$ cat src/rtl/uart_rx_os.sv
// Oversampled UART receiver: 2-flop synchroniser, mid-bit start validation,
// runtime parity/stop config, one-entry valid/ready output with error flags.
module uart_rx_os #(
  parameter int DATA_WIDTH = 8,
  parameter int OVERSAMPLE = 16
) (
  input  logic                  clk,
  input  logic                  rst_n,
  input  logic                  sample_tick,
  input  logic                  rx_in,
  input  logic [1:0]            parity_mode,
  input  logic                  stop_bits,
  input  logic                  out_ready,
  output logic                  out_valid,
  output logic [DATA_WIDTH-1:0] out_data,
  output logic                  out_par_err,
  output logic                  out_frm_err,
  output logic                  overrun,
  output logic                  busy
);
  localparam int OW = $clog2(OVERSAMPLE);
  localparam int BW = $clog2(DATA_WIDTH+1);
  localparam logic [OW-1:0] OS_LAST  = OW'(OVERSAMPLE-1);
  localparam logic [OW-1:0] OS_MID   = OW'(OVERSAMPLE/2-1);
  localparam logic [BW-1:0] BIT_LAST = BW'(DATA_WIDTH-1);

  localparam logic [2:0] ST_IDLE   = 3'd0;
  localparam logic [2:0] ST_START  = 3'd1;
  localparam logic [2:0] ST_DATA   = 3'd2;
  localparam logic [2:0] ST_PARITY = 3'd3;
  localparam logic [2:0] ST_STOP   = 3'd4;

  logic                  rx_meta, rx_s, armed;
  logic [2:0]            state;
  logic [OW-1:0]         os_cnt;
  logic [BW-1:0]         bit_cnt;
  logic [DATA_WIDTH-1:0] shift_reg;
  logic [1:0]            mode_l;
  logic                  stop2_l, stop_idx, par_err, frm_err;
  logic                  par_en, done, frm_now;

  assign par_en  = (mode_l == 2'b01) || (mode_l == 2'b10);
  assign done    = sample_tick && (state == ST_STOP) && (os_cnt == OS_LAST) &&
                   (!stop2_l || stop_idx);
  assign frm_now = frm_err | ~rx_s;
  assign busy    = (state != ST_IDLE);

  always_ff @(posedge clk or negedge rst_n) begin
    if (!rst_n) begin
      rx_meta <= 1'b1;
      rx_s    <= 1'b1;
    end else begin
      rx_meta <= rx_in;
      rx_s    <= rx_meta;
    end
  end

  always_ff @(posedge clk or negedge rst_n) begin
    if (!rst_n) begin
      state     <= ST_IDLE;
      armed     <= 1'b0;
      os_cnt    <= '0;
      bit_cnt   <= '0;
      shift_reg <= '0;
      mode_l    <= 2'b00;
      stop2_l   <= 1'b0;
      stop_idx  <= 1'b0;
      par_err   <= 1'b0;
      frm_err   <= 1'b0;
    end else if (sample_tick) begin
      // Arming only while idle: a frame ending on a low stop bit must see
      // the line return high before another start is accepted.
      if (state == ST_IDLE && rx_s) armed <= 1'b1;
      case (state)
        ST_IDLE: if (!rx_s && armed) begin
          armed    <= 1'b0;
          os_cnt   <= '0;
          mode_l   <= parity_mode;
          stop2_l  <= stop_bits;
          stop_idx <= 1'b0;
          par_err  <= 1'b0;
          frm_err  <= 1'b0;
          state    <= ST_START;
        end
        ST_START: if (os_cnt == OS_MID) begin
          if (rx_s) state <= ST_IDLE;
          else begin
            os_cnt  <= '0;
            bit_cnt <= '0;
            state   <= ST_DATA;
          end
        end else os_cnt <= os_cnt + 1'b1;
        ST_DATA: if (os_cnt == OS_LAST) begin
          shift_reg <= {rx_s, shift_reg[DATA_WIDTH-1:1]};
          bit_cnt   <= bit_cnt + 1'b1;
          os_cnt    <= '0;
          if (bit_cnt == BIT_LAST) state <= par_en ? ST_PARITY : ST_STOP;
        end else os_cnt <= os_cnt + 1'b1;
        ST_PARITY: if (os_cnt == OS_LAST) begin
          par_err <= (rx_s ^ (^shift_reg)) ^ (mode_l == 2'b10);
          os_cnt  <= '0;
          state   <= ST_STOP;
        end else os_cnt <= os_cnt + 1'b1;
        ST_STOP: if (os_cnt == OS_LAST) begin
          os_cnt <= '0;
          if (!rx_s) frm_err <= 1'b1;
          if (stop2_l && !stop_idx) stop_idx <= 1'b1;
          else state <= ST_IDLE;
        end else os_cnt <= os_cnt + 1'b1;
        default: state <= ST_IDLE;
      endcase
    end
  end

  always_ff @(posedge clk or negedge rst_n) begin
    if (!rst_n) begin
      out_valid   <= 1'b0;
      out_data    <= '0;
      out_par_err <= 1'b0;
      out_frm_err <= 1'b0;
      overrun     <= 1'b0;
    end else begin
      overrun <= 1'b0;
      if (done) begin
        if (!out_valid || out_ready) begin
          out_data    <= shift_reg;
          out_par_err <= par_err;
          out_frm_err <= frm_now;
          out_valid   <= 1'b1;
        end else overrun <= 1'b1;
      end else if (out_valid && out_ready) begin
        out_valid <= 1'b0;
      end
    end
  end
endmodule

$ cat config.mk
export PLATFORM = asap7
export DESIGN_NAME = uart_rx_os
export DESIGN_NICKNAME = d
export VERILOG_FILES = /design/src/rtl/uart_rx_os.sv
export SDC_FILE = /design/constraint.sdc
export NUM_CORES = 1
export LEC_CHECK = 0
export BUFFER_PORTS_ARGS = -buffer_cell BUFx4_ASAP7_75t_R
export CAP_MARGIN = 10
export CORE_UTILIZATION = 59
export CORNER = BC
export DETAILED_ROUTE_END_ITERATION = 8
export GPL_TIMING_DRIVEN = 0
export PLACE_DENSITY = 0.81
export REMOVE_ABC_BUFFERS = 1
export SLEW_MARGIN = 30
export SYNTH_ARGS = -nofsm -noshare
export SYNTH_HDL_FRONTEND = slang
export SYNTH_SLANG_ARGS = --single-unit
$ cat constraint.sdc
# times in ps, capacitances in fF
create_clock -name clk -period 230 [get_ports clk]
set_input_delay 11.5 -clock clk [delete_from_list [all_inputs] [get_ports clk]]
set_output_delay 11.5 -clock clk [all_outputs]
set_load 2 [all_outputs]
==> impl_metrics.ini, run 1 <==
[timing]
clock.fmax_mhz = 4500
finClkSkew_ps = 2.99
max-slew-margin-rel = 0.617
slew_viol_final = 0
finalCriticalPeriod_ps = 222
timing.final.crit_share = 0.966
fin_setup_tns_ps = 0
tightest_slew_ps = 122
hold_viol = 0
rsz0062_at_grt = false
setup_viol = 0

[detailed_routing]
finalWirelength_um = 490
wl_per_cell_um = 1.42
drtIter0Drc = 76
first_pass_iters = 3
drc_errors = 0
viasPerCell = 6.05
drtAntennaViolNets = 0
vias = 2092

[clock_network]
root_buffer = BUFx2
cts_buffers = 5
clock_path_buffers = 2
cts_tree = built
clk_latency_ps = 38
clk_pin_slew_ps = 26
h-tree-depth = 2
cts_num_sinks = 40

[global_routing]
overflow = 0
grt_pass1_wl_um = 813
grt_pass1_vias = 1945
grt_max_degree = 39
groute.usage.overall = 0.0710

[floorplanning]
fp.dieH_um = 9.36
core-area_um2 = 51.2
rows = 26
start_util = 0.625
io_pins = 21
die_width_um = 9.36
die_area_um2 = 87.7

[placed_design]
port_buffers = 20
dp_hpwl_um = 349
place_congestion = 0.505

[logic_synthesis]
async_flop_share = 1.00
synth_most_common_cell = DFFASRHQNx1
synth_comb_area_leader = simple AND/OR/NAND/NOR gates
synth_top_area_share = 0.474
synth_fa_ha_area_frac = 0
synth-warning-count = 1
yosys.area.top_type = DFFASRHQNx1
synth_xor_area_frac = 0.0551
syn_avg_cell_area_um2 = 0.150
ys_types = 35
synthCells = 214
synth-simple-area-share = 0.212
ys_top_cells_by_area = DFFASRHQNx1, OA21x2, NAND2x1
synth_ff_type = DFFASRHQNx1
synth_commonest_cells = DFFASRHQNx1, INVx1, NAND2x1
synth-seq-cells = 40
synth-seq-area-share = 0.474
synth_area_um2 = 32.0
synth-compound-area-share = 0.184

[finish]
antennaDiodeCount = 0
regArea_um2 = 15.2
syn_to_final_growth_pct = 20.8
nFillCells = 273
multi_input_area_um2 = 14.5
drive_above_1_share = 0.344
finalNetCount = 302

[critical_path]
endpoint_kind = flip-flop
arrival_ps = 248
worstSetupPathType = flip-flop to flip-flop
start_kind = flip-flop
worstPathMaxFanout = 19
crit_required_ps = 256

[pwr]
irDropWorstVdd_uv = 5150
p_leak_uw = 0.0212
power_density_nw_per_um2 = 22300
totalPowerFinal_uw = 863

[flow_run]
maxCapViolations = 0

[worst_hold_path]
hp-class = primary input to flip-flop

[outcome]
status = complete, no violations
==> metal layers <==
| metal | wire length, um | GRT usage |
|---|---|---|
| M6 | 0 | 0 |
| M2 | 179 | 0.149 |
| M3 | 266 | 0.153 |
| M4 | 32 | 0.0216 |
| M5 | 11 | 0.0210 |
| M7 | 0 | 0 |
==> layout by cell type (no fill, tap or decap), types with 2 or more instances in the layout <==
| cell | n |
|---|---|
| NOR2x1 | 9 |
| TIEHIx1 | 40 |
| BUFx4 | 20 |
| OAI22x1 | 3 |
| OAI21x1 | 4 |
| OA21x2 | 20 |
| INVx1 | 27 |
| BUFx2 | 21 |
| BUFx3 | 7 |
| OR3x1 | 3 |
| NAND2x2 | 2 |
| AND2x2 | 9 |
| AND3x1 | 11 |
| AOI21x1 | 9 |
| NAND2x1 | 20 |
| XNOR2x2 | 10 |
| AND4x1 | 4 |
| DFFASRHQNx1 | 40 |
| AND5x1 | 3 |
| AO21x1 | 17 |
==> where the power goes <==
| group | internal (uW) | leakage [uW] | switching [uW] |
|---|---|---|---|
| sequential | 277 | 0.00455 | 62.3 |
| combinational | 191 | 0.0161 | 188 |
| clock | 64.3 | 0.000489 | 80.1 |
| total | 533 | 0.0212 | 330 |
==> cell families after synthesis <==
logic type | Yosys count
other cells | 1
simple gates | 69
compound gates | 56
buf+inv | 37
flops | 40
xor+xnor | 11
==> worst paths after layout <==
kind                            cells past startpoint  slack (ps)                      end             startpoint
worst min register to register                      1          32           rx_s$_DFF_PN1_      rx_meta$_DFF_PN1_
worst max-delay path                                5           8  out_data[2]$_DFFE_PN0P_  os_cnt[2]$_DFFE_PN0P_
worst min-delay path                                4           2  out_frm_err$_DFFE_PN0P_              out_ready
min in group asynchronous                           5          13        rx_meta$_DFF_PN1_                  rst_n
max in group asynchronous                           5         160  out_data[5]$_DFFE_PN0P_                  rst_n
worst max register to register                      5           8  out_data[2]$_DFFE_PN0P_  os_cnt[2]$_DFFE_PN0P_
==> stage by stage <==
step | utilization | hold WS [ps] | worst slack [ps] | cell area [um^2] | instances
6_report | 0.755 | 2.44 | 7.82 | 38.7 | 346
5_1_grt | 0.755 | 1.73 | 3.08 | 38.7 | 346
4_1_cts | 0.740 | 0.111 | 4.24 | 37.9 | 337
3_5_place_dp | 0.708 | 17.8 | -8.26 | 36.2 | 317
3_3_place_gp | 0.708 | 17.8 | -5.93 | 36.2 | 317
2_1_floorplan | - | -14.3 | 11.7 | 32.7 | 245
==> what timing repair did <==
action	4_1_cts	5_1_grt
hold buffers	13	2
pin swaps	0	0
setup buffers	0	7
gates resized for setup	1	0
hold endpoints to repair	46	2
setup endpoints to repair	2	10
==> final cells by class <==
type | count | share of cell area
inverters | 29 | 0.0339
multi-input cells | 136 | 0.375
repair buffers | 42 | 0.0969
clock buffers | 7 | 0.0174
flip-flops and latches | 40 | 0.392
well taps | 52 | 0.0392
tie cells | 40 | 0.0453
==> worst max-delay path, stage by stage (launching register included) <==
cell,delay [ps]
DFFASRHQNx1,62
NOR3x2,19
AND2x4,21
AND5x2,34
OA21x2,42
OA21x2,25
Power figures use the tool's default switching activity.
==> inputs of run 2 (changes only) <==
--- a/config.mk
+++ b/config.mk
@@ -7,11 +7,15 @@
 export LEC_CHECK = 0
 export BUFFER_PORTS_ARGS = -buffer_cell BUFx4_ASAP7_75t_R
 export CAP_MARGIN = 10
-export CORE_UTILIZATION = 59
+export CELL_PAD_IN_SITES_DETAIL_PLACEMENT = 1
+export CELL_PAD_IN_SITES_GLOBAL_PLACEMENT = 1
+export CORE_ASPECT_RATIO = 1.1
+export CORE_MARGIN = 2.5
+export CORE_UTILIZATION = 49
 export CORNER = BC
 export DETAILED_ROUTE_END_ITERATION = 8
 export GPL_TIMING_DRIVEN = 0
-export PLACE_DENSITY = 0.81
+export PLACE_DENSITY_LB_ADDON = 0.1
 export REMOVE_ABC_BUFFERS = 1
 export SLEW_MARGIN = 30
 export SYNTH_ARGS = -nofsm -noshare
==> impl_metrics.ini, run 2 (same netlist as run 1, synthesis figures left out) <==
[outcome]
status = complete, no violations

[finish]
drive_above_1_share = 0.341
syn_to_final_growth_pct = 21.2
antennaDiodeCount = 0
most-common-layout-cells = DFFASRHQNx1, TIEHIx1, INVx1
finalNetCount = 300

[clock_network]
root_buffer = BUFx2
clk_pin_slew_ps = 28
cts_tree = built
h-tree-depth = 2
cts_buffers = 5
cts_num_sinks = 40
clk_latency_ps = 40
clock_path_buffers = 2

[global_routing]
grt_max_degree = 39
overflow = 0
grt_pass1_vias = 1960
groute.usage.overall = 0.0410
grt_pass1_wl_um = 930

[timing]
clock.fmax_mhz = 4480
tightest_slew_ps = 130
timing.final.crit_share = 0.972
worst_slack_ps = 6.54
rsz0062_at_grt = true
slew_viol_final = 0
setup_viol = 0
finClkSkew_ps = 3.80
fin_hold_ws_ps = 1.72
hold_viol = 0
max-slew-margin-rel = 0.592
finalCriticalPeriod_ps = 223

[detailed_routing]
drtAntennaViolNets = 0
wl_m2_um = 226
first_pass_iters = 2
finalWirelength_um = 572
drc_errors = 0
dr_wl_m4_um = 31
drtIter0Drc = 49
vias = 2055
wl_per_cell_um = 1.62
m3_length_um = 294
viasPerCell = 5.82
dr.max_layer_used = M5

[critical_path]
crit_required_ps = 258
endpoint_kind = flip-flop
worstSetupPathType = flip-flop to flip-flop
cp_slowest_cell = DFFASRHQNx1
arrival_ps = 251
cp_top_family = simple AND/OR/NAND/NOR gates
start_kind = flip-flop
crit_top_cell = OA21x2
cp_cell_sequence = NOR3x2 -> AND2x4 -> AND5x2 -> OA21x2 -> OA21x2
crit_buf_inv = 0
worstPathMaxFanout = 19
slowest_delay_ps = 63

[pwr]
irDropWorstVdd_uv = 4140
combPwrFrac = 0.425
power.share.clock = 0.178
swShare = 0.392
p_leak_uw = 0.0211
power_density_nw_per_um2 = 22400
power_switching_uw = 340
p_int_uw = 528
seq_power_share = 0.397

[floorplanning]
io_pins = 21
die_width_um = 12.7
start_util = 0.519
rows = 30
fp.dieH_um = 13.5
die_area_um2 = 171
core-area_um2 = 61.7

[placed_design]
port_buffers = 20
dp_hpwl_um = 410
pre_cts_slack_ps = -6.76
place_congestion = 0.518

[worst_hold_path]
hp-class = primary input to flip-flop

[flow_run]
maxCapViolations = 0
-- run 2: power groups by stage --
stage / Sequential [uW] / Clock, uW / Combinational [uW]
after floorplan: 349 / 0 / 289
after global placement: 356 / 0 / 328
after detailed placement: 357 / 0 / 332
after CTS: 350 / 156 / 340
after global routing: 348 / 164 / 386
final: 344 / 155 / 369
-- run 2: final timing paths --
check	slack, ps	to	start	cells after the start
worst max-delay path	7	out_data[4]$_DFFE_PN0P_	os_cnt[0]$_DFFE_PN0P_	5
worst min register to register	33	rx_s$_DFF_PN1_	rx_meta$_DFF_PN1_	1
worst min-delay path	2	out_frm_err$_DFFE_PN0P_	out_ready	4
min in group asynchronous	11	rx_s$_DFF_PN1_	rst_n	5
worst max register to register	7	out_data[4]$_DFFE_PN0P_	os_cnt[0]$_DFFE_PN0P_	5
max in group asynchronous	157	state[0]$_DFFE_PN0P_	rst_n	5
-- run 2: worst min-delay path, delay by kind of cell --
family	cells	cell delay [ps]
buffers and inverters	2	29
AO/OA/AOI/OAI	2	15
-- run 2: metrics by stage --
stage | setup TNS [ps] | utilization | std cells | power, uW | instance area (um^2)
after detailed placement | -12.3 | 0.591 | 325 | 689 | 36.5
final | 0 | 0.629 | 353 | 868 | 38.8
after CTS | 0 | 0.622 | 348 | 846 | 38.3
after global routing | -0.226 | 0.629 | 353 | 898 | 38.8
after floorplan | 0 | - | 245 | 638 | 32.7
after global placement | -14.1 | 0.591 | 325 | 685 | 36.5
-- run 2: per-layer routing --
| layer | track usage | vias to the layer above |
|---|---|---|
| M7 | 0 | - |
| M6 | 0 | 0 |
| M5 | 0.0142 | 0 |
| M4 | 0.0122 | 15 |
| M3 | 0.0867 | 55 |
| M2 | 0.0852 | 1165 |
| M1 | - | 820 |
-- run 2: timing repair --
item                                   4_1_cts  5_1_grt
setup endpoints to repair                    2       10
hold buffers                                15        0
gates resized for setup                      1        0
setup buffers                                0        5
endpoints found under the hold margin       46        0
-- run 2: area by class of cell --
type	count	area [um^2]
clock buffers	7	0.671
clock inverters	1	0.0729
fillers	454	22.9
inverters	29	1.31
multi-input cells	136	14.5
flip-flops and latches	40	15.2
well taps	60	1.75
tie cells	40	1.75
repair buffers	40	3.57
==> inputs of run 3 (changes only) <==
--- a/config.mk
+++ b/config.mk
@@ -6,12 +6,11 @@
 export NUM_CORES = 1
 export LEC_CHECK = 0
 export BUFFER_PORTS_ARGS = -buffer_cell BUFx4_ASAP7_75t_R
-export CAP_MARGIN = 10
 export CELL_PAD_IN_SITES_DETAIL_PLACEMENT = 1
 export CELL_PAD_IN_SITES_GLOBAL_PLACEMENT = 1
 export CORE_ASPECT_RATIO = 1.1
 export CORE_MARGIN = 2.5
-export CORE_UTILIZATION = 49
+export CORE_UTILIZATION = 28
 export CORNER = BC
 export DETAILED_ROUTE_END_ITERATION = 8
 export GPL_TIMING_DRIVEN = 0
==> constraint.sdc (replaced) <==
# times in ps, capacitances in fF
create_clock -name clk -period 200 [get_ports clk]
set_input_delay 10 -clock clk [delete_from_list [all_inputs] [get_ports clk]]
set_output_delay 10 -clock clk [all_outputs]
set_load 2 [all_outputs]
==> impl_metrics.ini, run 3 (same netlist as run 1, synthesis figures left out) <==
[outcome]
status = complete, no violations

[global_routing]
grt_max_degree = 39
grt_pass1_vias = 2101
groute.usage.overall = 0.0335
overflow = 0
grt_pass1_wl_um = 1070

[critical_path]
start_kind = flip-flop
critPathCapture = shift_reg[2]$_DFFE_PN0P_
worstPathMaxFanout = 12
critPathLaunch = state[1]$_DFFE_PN0P_
worstSetupPathType = flip-flop to flip-flop
endpoint_kind = flip-flop
ff2ff_path_depth = 6
reg2reg_to = shift_reg[2]$_DFFE_PN0P_
arrival_ps = 230
r2r_start = state[1]$_DFFE_PN0P_
crit_required_ps = 230
rrSetupSlack_ps = 0.7

[finish]
drive_above_1_share = 0.407
final_area_um2 = 42.6
finalNetCount = 331
syn_to_final_growth_pct = 33.0
most-common-layout-cells = DFFASRHQNx1, TIEHIx1, BUFx3
antennaDiodeCount = 0

[detailed_routing]
drtAntennaViolNets = 0
dr_wl_m4_um = 33
wl_m2_um = 272
vias = 2161
drtIter0Drc = 29
drc_errors = 0
wl_per_cell_um = 1.61
m3_length_um = 324
first_pass_iters = 3
viasPerCell = 5.35
finalWirelength_um = 651

[placed_design]
port_buffers = 20
place_congestion = 0.490
pre_cts_slack_ps = -43.1
dp_hpwl_um = 421
place_area_um2 = 37.0

[timing]
fin_hold_ws_ps = 4.62
setup_viol = 0
tightest_slew_ps = 127
finClkSkew_ps = 3.13
fin_setup_tns_ps = 0
timing.final.crit_share = 0.997
worst_slack_ps = 0.691
clock.fmax_mhz = 5020
rsz0062_at_grt = true
max-slew-margin-rel = 0.604
slew_viol_final = 0
hold_viol = 0
finalCriticalPeriod_ps = 199

[floorplanning]
io_pins = 21
die_area_um2 = 246
rows = 40
fp.dieH_um = 16.2
start_util = 0.292
die_width_um = 15.2
core-area_um2 = 110

[pwr]
swShare = 0.374
p_int_uw = 705
p_leak_uw = 0.0248
power.share.clock = 0.186
seq_power_share = 0.333
power_density_nw_per_um2 = 26500
totalPowerFinal_uw = 1130
power_switching_uw = 421
combPwrFrac = 0.481
irDropWorstVdd_uv = 5990

[clock_network]
clk_pin_slew_ps = 18
cts_tree = built
cts_num_sinks = 40
cts_buffers = 5
clk_latency_ps = 43
clock_path_buffers = 2
h-tree-depth = 2
root_buffer = BUFx4

[worst_hold_path]
hp-class = primary input to flip-flop
hold_start = sample_tick

[flow_run]
maxCapViolations = 0
==> run 3: power by group through the flow <==
stage / clock (uW) / combinational, uW / sequential (uW)
4_1_cts: 217 / 481 / 376
5_1_grt: 224 / 568 / 379
3_5_place_dp: 0 / 385 / 411
3_3_place_gp: 0 / 385 / 411
6_report: 210 / 541 / 375
2_1_floorplan: 0 / 332 / 401
==> run 3: timing repair <==
item / 4_1_cts / 5_1_grt
pin swaps: 4 / 7
resized for setup: 3 / 2
endpoints found under the hold margin: 47 / 0
setup buffers: 19 / 15
hold buffers: 17 / 0
endpoints found under the setup margin: 29 / 26
==> run 3: layout make-up <==
| class | instances | area (um^2) |
|---|---|---|
| multi-input combinational | 136 | 14.7 |
| inverter | 29 | 1.33 |
| sequential | 40 | 15.2 |
| fill | 695 | 67.1 |
| timing repair buffer | 71 | 6.43 |
| clock buffer | 6 | 0.744 |
| tap | 80 | 2.33 |
| clock inverter | 2 | 0.160 |
| tie | 40 | 1.75 |
==> run 3: worst max-delay path: stages, from the launching register on <==
cell         delay, ps
DFFASRHQNx1         47
BUFx3               20
AND5x1              30
OA211x2             36
NAND2x2             16
BUFx3               24
AOI21x1             10
==> run 3: metrics by stage <==
step                      utilization  std cells
after floorplan                     -        245
after global placement          0.338        345
after detailed placement        0.338        345
after CTS                       0.376        389
after global routing            0.388        404
final                           0.388        404
==> run 3: routing by layer <==
layer  track usage  part of all wire  vias up
M7               0                 0        -
M6               0                 0        0
M5          0.0108             0.031        0
M4          0.0143             0.051       16
M3          0.0668              0.50       34
M2          0.0714              0.42     1229
M1               -                 -      882
==> run 3: worst min-delay path by stage <==
stage | endpoint | depth (start not counted)
after CTS | stop_idx$_DFFE_PN0P_ | 3
after detailed placement | rx_meta$_DFF_PN1_ | 1
after global placement | rx_meta$_DFF_PN1_ | 1
after floorplan | rx_meta$_DFF_PN1_ | 0
after global routing | stop_idx$_DFFE_PN0P_ | 3
final | stop_idx$_DFFE_PN0P_ | 3
